## config.mk

```make
export PLATFORM = ihp-sg13g2
export DESIGN_NAME = mem_port_arbiter
export DESIGN_NICKNAME = d
export VERILOG_FILES = /design/src/rtl/mem_port_arbiter.sv
export SDC_FILE = /design/constraint.sdc
export NUM_CORES = 1
export LEC_CHECK = 0
export ABC_AREA = 1
export BUFFER_PORTS_ARGS = -buffer_cell sg13g2_buf_2
export CAP_MARGIN = 5
export CORE_MARGIN = 22
export CORE_UTILIZATION = 32
export DETAILED_ROUTE_END_ITERATION = 7
export GPL_ROUTABILITY_DRIVEN = 0
export PLACE_DENSITY = 0.88
export SKIP_CTS_REPAIR_TIMING = 1
export SYNTH_ARGS = -nofsm -noshare
export SYNTH_HDL_FRONTEND = slang
export SYNTH_SLANG_ARGS = --single-unit
```

## constraint.sdc

```tcl
create_clock -name clk -period 1 [get_ports clk]
set_input_delay 0 -clock clk [delete_from_list [all_inputs] [get_ports clk]]
set_output_delay 0 -clock clk [all_outputs]
set_load 0.005 [all_outputs]
```

## src/rtl/mem_port_arbiter.sv

```systemverilog
// mem_port_arbiter: shares one single-port, fixed-latency synchronous memory
// between the instruction-fetch port and the load/store port.
//
// Parameters:
//   XLEN          data word width (32)
//   ADDR_WIDTH    word-address width
//   MEM_LATENCY   cycles from mem_en to valid mem_rdata (1..15)
//   STARVE_LIMIT  max back-to-back data grants while a fetch waits (1..15)
//
// Ports:
//   clk, reset              clock, synchronous active-high reset
//   i_req/i_addr            fetch request (held until i_gnt)
//   i_gnt/i_rvalid/i_rdata  fetch accept, response pulse, instruction
//   d_req/d_we/d_be/d_addr/d_wdata  load/store request (held until d_gnt)
//   d_gnt/d_rvalid/d_rdata  data accept, response pulse, load data (0 on store)
//   mem_en/mem_we/mem_be/mem_addr/mem_wdata  memory request strobe and fields
//   mem_rdata               memory read data, MEM_LATENCY cycles after mem_en
//
// Optional feature: define MEM_ARB_STARVE_GUARD_EN to let a waiting fetch win
// after STARVE_LIMIT consecutive data grants. Undefined = strict data priority.

module mem_port_arbiter #(
    parameter int XLEN         = 32,
    parameter int ADDR_WIDTH   = 8,
    parameter int MEM_LATENCY  = 2,
    parameter int STARVE_LIMIT = 4
) (
    input  logic                  clk,
    input  logic                  reset,

    input  logic                  i_req,
    input  logic [ADDR_WIDTH-1:0] i_addr,
    output logic                  i_gnt,
    output logic                  i_rvalid,
    output logic [31:0]           i_rdata,

    input  logic                  d_req,
    input  logic                  d_we,
    input  logic [XLEN/8-1:0]     d_be,
    input  logic [ADDR_WIDTH-1:0] d_addr,
    input  logic [XLEN-1:0]       d_wdata,
    output logic                  d_gnt,
    output logic                  d_rvalid,
    output logic [XLEN-1:0]       d_rdata,

    output logic                  mem_en,
    output logic                  mem_we,
    output logic [XLEN/8-1:0]     mem_be,
    output logic [ADDR_WIDTH-1:0] mem_addr,
    output logic [XLEN-1:0]       mem_wdata,
    input  logic [XLEN-1:0]       mem_rdata
);

    if (MEM_LATENCY < 1 || MEM_LATENCY > 15) begin : g_bad_latency
        $error("MEM_LATENCY out of range 1..15");
    end
    if (STARVE_LIMIT < 1 || STARVE_LIMIT > 15) begin : g_bad_starve
        $error("STARVE_LIMIT out of range 1..15");
    end

    localparam logic [3:0] CNT_INIT = 4'(MEM_LATENCY - 1);

    typedef enum logic [1:0] {
        IDLE,
        BUSY_I,
        BUSY_D
    } state_t;

    state_t     state_q, state_d;
    logic [3:0] cnt_q, cnt_d;
    logic       store_q, store_d;

    logic       resp;
    logic       free;
    logic       pick_d;
    logic       pick_i;
    logic       starve_hit;

`ifdef MEM_ARB_STARVE_GUARD_EN
    // Counts data grants that jumped a waiting fetch; a fetch grant or a
    // cycle without a fetch request ends the run.
    logic [3:0] starve_q;

    always_ff @(posedge clk) begin
        if (reset) begin
            starve_q <= 4'd0;
        end else if (!i_req || pick_i) begin
            starve_q <= 4'd0;
        end else if (pick_d && starve_q != 4'hF) begin
            starve_q <= starve_q + 4'd1;
        end
    end

    assign starve_hit = (starve_q == 4'(STARVE_LIMIT));
`else
    assign starve_hit = 1'b0;
`endif

    always_ff @(posedge clk) begin
        if (reset) begin
            state_q <= IDLE;
            cnt_q   <= 4'd0;
            store_q <= 1'b0;
        end else begin
            state_q <= state_d;
            cnt_q   <= cnt_d;
            store_q <= store_d;
        end
    end

    // The response cycle doubles as an idle cycle so a new grant can be
    // issued alongside rvalid, giving one access per MEM_LATENCY cycles.
    always_comb begin
        resp   = (state_q != IDLE) && (cnt_q == 4'd0);
        free   = (state_q == IDLE) || resp;
        pick_d = free && d_req && !(i_req && starve_hit);
        pick_i = free && i_req && !pick_d;
    end

    always_comb begin
        state_d   = state_q;
        cnt_d     = cnt_q;
        store_d   = store_q;

        i_gnt     = 1'b0;
        i_rvalid  = 1'b0;
        i_rdata   = '0;
        d_gnt     = 1'b0;
        d_rvalid  = 1'b0;
        d_rdata   = '0;
        mem_en    = 1'b0;
        mem_we    = 1'b0;
        mem_be    = '0;
        mem_addr  = '0;
        mem_wdata = '0;

        // Outputs are forced quiet during reset even though the
        // registered state only clears at the edge.
        if (!reset) begin
            if (state_q != IDLE && cnt_q != 4'd0) begin
                cnt_d = cnt_q - 4'd1;
            end

            if (resp) begin
                state_d = IDLE;
                if (state_q == BUSY_I) begin
                    i_rvalid = 1'b1;
                    i_rdata  = mem_rdata[31:0];
                end else begin
                    d_rvalid = 1'b1;
                    d_rdata  = store_q ? '0 : mem_rdata;
                end
            end

            unique case (1'b1)
                pick_d: begin
                    d_gnt     = 1'b1;
                    mem_en    = 1'b1;
                    mem_we    = d_we;
                    mem_be    = d_be;
                    mem_addr  = d_addr;
                    mem_wdata = d_wdata;
                    state_d   = BUSY_D;
                    cnt_d     = CNT_INIT;
                    store_d   = d_we;
                end
                pick_i: begin
                    i_gnt    = 1'b1;
                    mem_en   = 1'b1;
                    mem_addr = i_addr;
                    state_d  = BUSY_I;
                    cnt_d    = CNT_INIT;
                    store_d  = 1'b0;
                end
                default: begin
                end
            endcase
        end
    end

endmodule

```

-- Word level (Yosys, flattened, before mapping)
Cells that the tools add are included.
- flip-flop bits (word level): 7
- output and inout bits: 114
- bits of input ports: 89
- word-level logic and storage cells: 54
- mux-type cells: 32
- reductions and logical operators: 16
- equality and inequality tests: 1
- add/sub/neg operators: 1
- operator list (operator ; count):
    $mux 32 ; 9
    $mux 1 ; 16
    $pmux 8 s2 ; 1
    $mux 4 ; 2
    $mux 8 ; 1
    $reduce_bool 2->1 ; 3
    $logic_and 1x1->1 ; 5
    $logic_not 4->1 ; 1
    $pmux 2 s2 ; 1
    $reduce_bool 4->1 ; 1
    $sub 4x1->4 const B ; 1
    $reduce_bool 3->1 ; 1
    $reduce_or 3->1 ; 1
    $eq 2x1->1 const B ; 1
    $logic_not 2->1 ; 1
    $mux 2 ; 1
    $pmux 1 s2 ; 1
    $reduce_or 2->1 ; 1
    $logic_not 1->1 ; 1
    $logic_or 1x1->1 ; 1

-- Depth between registers and ports, before layout
Gate-level depths: netlist of the first run.
- word-level depth: 9
- mapped depth: 8

-- Worst setup path before layout of the first run
No wires, ideal clock.
- path kind: register -> register
- from: register cnt_q[0]
- to: register store_q
- period minus slack after synthesis: 0.901 ns
- cell stages (with the launch flop): 9
- setup time: 0.119 ns
- slack: 0.099 ns
- arrival time: 0.782 ns
- required time: 0.881 ns
- cells stage by stage: dfrbpq_1 > nor2_2 > nand3_1 > nand2_2 > nand3_1 > buf_4 > inv_1 > nand2_1 > nand2_1
- word-level cells in the longest chain between the ends: 7
- elaborated cells on any way between the ends: 9
- ends and longest elaborated chain (item ; RTL line ; source):
    start: declaration ; 70 ; logic [3:0] cnt_q, cnt_d;
    start signal: assignment ; 106 ; cnt_q <= cnt_d;
    $logic_not 4->1 * ; 114 ; resp = (state_q != IDLE) && (cnt_q == 4'd0);
    $logic_and 1x1->1 * ; 114 ;
    $logic_or 1x1->1 * ; 115 ; free = (state_q == IDLE) || resp;
    $logic_and 1x1->1 ; 116 ; pick_d = free && d_req && !(i_req && starve_hit);
    $logic_not 1->1 ; 117 ; pick_i = free && i_req && !pick_d;
    $logic_and 1x1->1 ; 117 ;
    $pmux 1 s2 / $reduce_bool 2->1 (equally long branches) ; - ;
    end signal: assignment ; 107 ; store_q <= store_d;
    end: declaration ; 71 ; logic store_q, store_d;
Mark *: on every way between the ends. The rest lies on a longest branch, timed or not.
A chain may end at the register's enable or synchronous reset.

-- Worst setup path in the final report of the first run
- from: register cnt_q[1]
- to: output d_rdata[26]
- word-level cells in the longest chain between the ends: 4
- ends and longest elaborated chain (item ; RTL line ; source):
    $logic_not 4->1 ; 114 ;
    $logic_and 1x1->1 ; 114 ;
    $mux 32 ; 144 ; if (resp) begin
    $mux 32 ; 139 ; if (!reset) begin
    end: declaration ; 44 ; output logic [XLEN-1:0] d_rdata,
No other way between the ends.

==> impl_metrics.tcl, run 1 <==
set metrics [dict create \
    peakVddDrop_mv 2.72 \
    p_comb_share_pct 54.1 \
    hold_class "in2reg" \
    multi_input_area_mm2 0.00158 \
    finalPower_mw 1.28 \
    ff_latch_area_um2 348 \
    postLayoutCellArea_mm2 0.00510 \
    critPathLaunchType "register" \
    core_area_mm2 0.00633 \
    clockRootBuffer "buf_4" \
    syn_inst 226 \
    relSlewSlack_pct 90.9 \
    synthFlopType "dfrbpq_1" \
    ys_seq_area_share_pct 16.7 \
    final_net_count 571 \
    first_pass_iters 4 \
    grt_start_max_net_pins 9 \
    avgSynthCellArea_um2 9.09 \
    track_usage_pct 9.09 \
    min_period_ps 1190 \
    slew_viol_final 0 \
    crit_arrival_ps 1190 \
    synth_cell_types 18 \
    cts_tree "built" \
    yosysWarnings 1 \
    maxCapViolCount 0 \
    dp_cells 450 \
    clk_latency_ps 160 \
    violations "setup timing" \
    numClockSinks 7 \
    syn-cell-area_mm2 0.00205 \
    setup_slack_ps -192 \
    status "finished, violations left" \
    clk_pin_slew_ps 40 \
    htreeDepth 1 \
    drc_errors 0 \
    drive_gt1_share_pct 69.0 \
    path_max_fanout 7 \
    io_buffers 202 \
    place_hpwl_um 9990 \
    path_class "reg2out" \
    yosysMostFrequentCell "nor2_1" \
    fmax_ghz 0.839 \
    power.internal_mw 0.905 \
    totalWireLength_um 12900 \
    clockPowerShare_pct 14.3 \
    period_share_pct 119 \
    p_leak_nw 139 \
    vias 2228 \
    nWellTaps 0 \
    netlist_top_cells_count "nor2_1 (71), inv_1 (51), nor2b_1 (39)" \
    switching_share_pct 29.1 \
    grt_pass1_wl_um 14900 \
    switching_power_mw 0.371 \
    setup_viol_count_final 117 \
    antenna_found_initial 0 \
    drtIter0Drc 197 \
    cp.required_ps 1000 \
    fin_cells 481 \
    fill_cells 254 \
    area_growth_pct 148 \
    row_count 21 \
    ys_ff_latch 7 \
    worstMarginPinSlew_ps 227 \
    fp.dieH_um 124 \
    crit_path_end_kind "primary output" \
    synth.area.top_cells "nor2_1 (25%), nor2b_1 (17%), dfrbpq_1 (17%)" \
    p_per_area_mw_per_mm2 250 \
    detail-route-antenna-nets 0 \
    yosysTopAreaCell "nor2_1" \
    fin_worst_skew_ps 5.75 \
    hold_violations 0 \
    seq_power_share_pct 31.5 \
    start_util_pct 32.5 \
    postLayoutCoreUtil_pct 80.6 \
    dieArea_mm2 0.0154 \
    io_pins 203 \
    timing.setup.tns_ps -15000 \
    wl_per_cell_um 26.8 \
    grt_pass1_vias 1962 \
    grt-ovfl-total 0 \
    clock_path_buffers 2 \
    pre_cts_slack_ps -46.3 \
    hold_slack_ps 92.5 \
    numCtsBuffers 3 \
    drv_fanout 0 \
    placed_cell_area_mm2 0.00407 \
    n_antenna_cell 0 \
    rsz0062_at_grt "true" \
    vias_per_cell 4.63 \
    die_w_um 124 \
    yosysTopAreaCellShare_pct 25.1 \
]
-- critical path, cell delays in order, from the launching register on --
cell and delay [ps]:
dfrbpq_2 190, nor2_2 70, nand3_1 90, buf_4 100
buf_4 80, nor2b_2 60, nand2b_2 100, buf_8 110
buf_16 80, nor2_2 60, buf_2 100
-- placed cells by master (no fill, tap or decap), types with 9 or more instances in the layout --
cell       n
nor2_2    63
buf_1     22
nor2b_1   21
inv_1     48
buf_4      9
nor2b_2   18
buf_8     17
nor2_1     9
o21ai_1   10
buf_2    208
-- final timing paths --
check                start           to  slack, ps  depth (start not counted)
setup / recovery  cnt_q[1]  d_rdata[26]       -190                         10
hold / removal        d_we      store_q         90                          4
setup reg to reg  cnt_q[1]   state_q[0]        -80                         10
hold reg to reg    store_q      store_q        310                          2
-- flip-flops by register name, summed over array words and instances (netlist names) --
signal   cells
state_q      2
cnt_q        4
store_q      1
-- logic make-up after synthesis --
| kind of cell | Yosys count | synth area share [%] |
|---|---|---|
| xor gates and xnor gates | 2 | 1.41 |
| other | 1 | 0.353 |
| AOI/OAI and AO/OA | 14 | 6.18 |
| DFF | 7 | 16.7 |
| buffers and inverters | 65 | 20.9 |
| and+or+nand+nor | 137 | 54.4 |
-- area by class of cell --
type | count | share of cell area [%]
inverter | 51 | 5.66
tie | 7 | 0.997
sequential | 7 | 6.84
clock inverter | 1 | 0.107
clock buffer | 3 | 0.854
timing repair buffer | 259 | 54.5
multi-input combinational | 153 | 31.0
-- routing by layer --
metal / vias to the layer above / part of all wire, % / wire length (um) / track usage, %
Metal5: - / 0 / 0 / 0
Metal4: 0 / 3.0 / 384 / 0
Metal3: 59 / 49 / 6280 / 17.7
Metal2: 1000 / 48 / 6250 / 18.7
Metal1: 1169 / - / - / -
-- power by group through the flow --
stage,logic (mW),clock network [mW],registers (mW)
finish,0.690,0.183,0.402
CTS,0.488,0.183,0.400
global route,0.736,0.190,0.403
global placement,0.475,0,0.403
detailed placement,0.486,0,0.404
floorplan,0.198,0,0.404
No activity file was read; power rests on OpenSTA's default activity.
==> run 2: changes to the inputs <==
--- a/config.mk
+++ b/config.mk
@@ -9,3 +9,3 @@
 export BUFFER_PORTS_ARGS = -buffer_cell sg13g2_buf_2
-export CAP_MARGIN = 5
+export CAP_MARGIN = 10
 export CORE_MARGIN = 22
==> constraint.sdc (replaced) <==
create_clock -name clk -period 1 [get_ports clk]
set_input_delay 0.05 -clock clk [delete_from_list [all_inputs] [get_ports clk]]
set_output_delay 0.05 -clock clk [all_outputs]
set_load 0.005 [all_outputs]
==> impl_metrics.tcl, run 2 (synthesis results as in run 1) <==
set metrics [dict create \
    regMostFlops "cnt_q" \
    numCtsBuffers 3 \
    worstMarginPinSlew_ps 193 \
    drive_gt1_share_pct 66.2 \
    row_count 21 \
    grt_pass1_wl_um 15500 \
    path_class "reg2out" \
    clock_path_buffers 2 \
    cp.required_ps 950 \
    track_usage_pct 9.45 \
    clockPowerShare_pct 15.4 \
    core_area_mm2 0.00633 \
    vias_per_cell 4.59 \
    fmax_ghz 0.799 \
    drtIter0Drc 201 \
    io_pins 203 \
    crit_arrival_ps 1200 \
    vias 2175 \
    hold_violations 0 \
    postLayoutCoreUtil_pct 75.8 \
    clockRootBuffer "buf_4" \
    final_net_count 564 \
    clk_latency_ps 170 \
    hold_class "in2reg" \
    io_buffers 202 \
    grt_pass1_vias 1999 \
    final_common_cell "buf_2" \
    drc_errors 0 \
    seq_power_share_pct 33.6 \
    wl_metal2_um 6120 \
    p_per_area_mw_per_mm2 250 \
    maxCapViolCount 0 \
    start_util_pct 32.5 \
    status "finished, violations left" \
    dieArea_mm2 0.0154 \
    pre_cts_slack_ps -119 \
    crit_path_end_kind "primary output" \
    violations "setup timing" \
    switching_share_pct 29.7 \
    p_leak_nw 151 \
    route.metal4.wl_um 408 \
    finalPower_mw 1.20 \
    rsz0062_at_grt "true" \
    drv_fanout 0 \
    cts_tree "built" \
    antenna_found_initial 0 \
    setup_slack_ps -251 \
    power.internal_mw 0.841 \
    grt-ovfl-total 0 \
    wl_per_cell_um 26.8 \
    relSlewSlack_pct 92.3 \
    fp.dieH_um 124 \
    postLayoutCellArea_mm2 0.00479 \
    wl_metal3_um 6200 \
    p_comb_share_pct 51.0 \
    min_period_ps 1250 \
    switching_power_mw 0.355 \
    n_antenna_cell 0 \
    detail-route-antenna-nets 0 \
    fin_cells 474 \
    grt_start_max_net_pins 9 \
    setup_viol_count_final 120 \
    dp_cells 456 \
    totalWireLength_um 12700 \
    nWellTaps 0 \
    placed_cell_area_mm2 0.00412 \
    place_hpwl_um 10300 \
    clk_pin_slew_ps 30 \
    largest_reg_flops 4 \
    period_share_pct 125 \
    critPathLaunchType "register" \
    slew_viol_final 0 \
    path_max_fanout 8 \
    layout_common_cells "buf_2 (209), nor2_2 (67), inv_1 (48), nor2b_1 (32), buf_1 (24)" \
    peakVddDrop_mv 1.78 \
    numClockSinks 7 \
    area_growth_pct 133 \
    first_pass_iters 4 \
    die_w_um 124 \
    htreeDepth 1 \
    fin_worst_skew_ps 4.56 \
    top_regs "cnt_q (4), state_q (2), store_q (1)" \
]
## run 2: worst max-delay path, cell delays in order (launching register included)
cell and delay [ps]:
dfrbpq_2 190, nor2_2 60, nand3_1 100, buf_4 110, nand2_2 30, nand3_1 110, buf_4 130, buf_1 80
o21ai_1 110, buf_2 110
## run 2: power groups by stage
stage | clock network [mW] | registers (mW) | logic (mW)
after floorplan | 0 | 0.404 | 0.198
after global placement | 0 | 0.404 | 0.485
after detailed placement | 0 | 0.404 | 0.500
after CTS | 0.189 | 0.400 | 0.502
after global routing | 0.198 | 0.403 | 0.653
final | 0.184 | 0.402 | 0.610
## run 2: worst paths after layout
path / from / cells past startpoint / to / slack (ps)
worst max-delay path: cnt_q[0] / 9 / mem_addr[1] / -250
worst min-delay path: reset / 2 / cnt_q[0] / 50
worst max register to register: cnt_q[2] / 9 / cnt_q[3] / -60
worst min register to register: store_q / 2 / store_q / 310
## run 2: layer usage
metal	track usage, %	part of all wire, %	up-vias
Metal1	-	-	1151
Metal2	20.1	48	953
Metal3	17.7	49	71
Metal4	0.183	3.2	0
Metal5	0	0	-
## run 2: through the flow
| stage | setup TNS, ps | hold WS, ps |
|---|---|---|
| after global placement | -267 | 208 |
| after floorplan | 0 | 103 |
| final | -20930 | 50.2 |
| after CTS | -22540 | 37.4 |
| after global routing | -28680 | 50.4 |
| after detailed placement | -2960 | 211 |
## run 2: cell type report
type | instances | area (um^2)
Sequential cell | 7 | 345
Clock buffer | 3 | 43.5
Fill cell | 266 | 1530
Tie cell | 7 | 50.8
Timing Repair Buffer | 252 | 2510
Inverter | 51 | 288
Clock inverter | 1 | 5.44
Multi-Input combinational cell | 153 | 1550
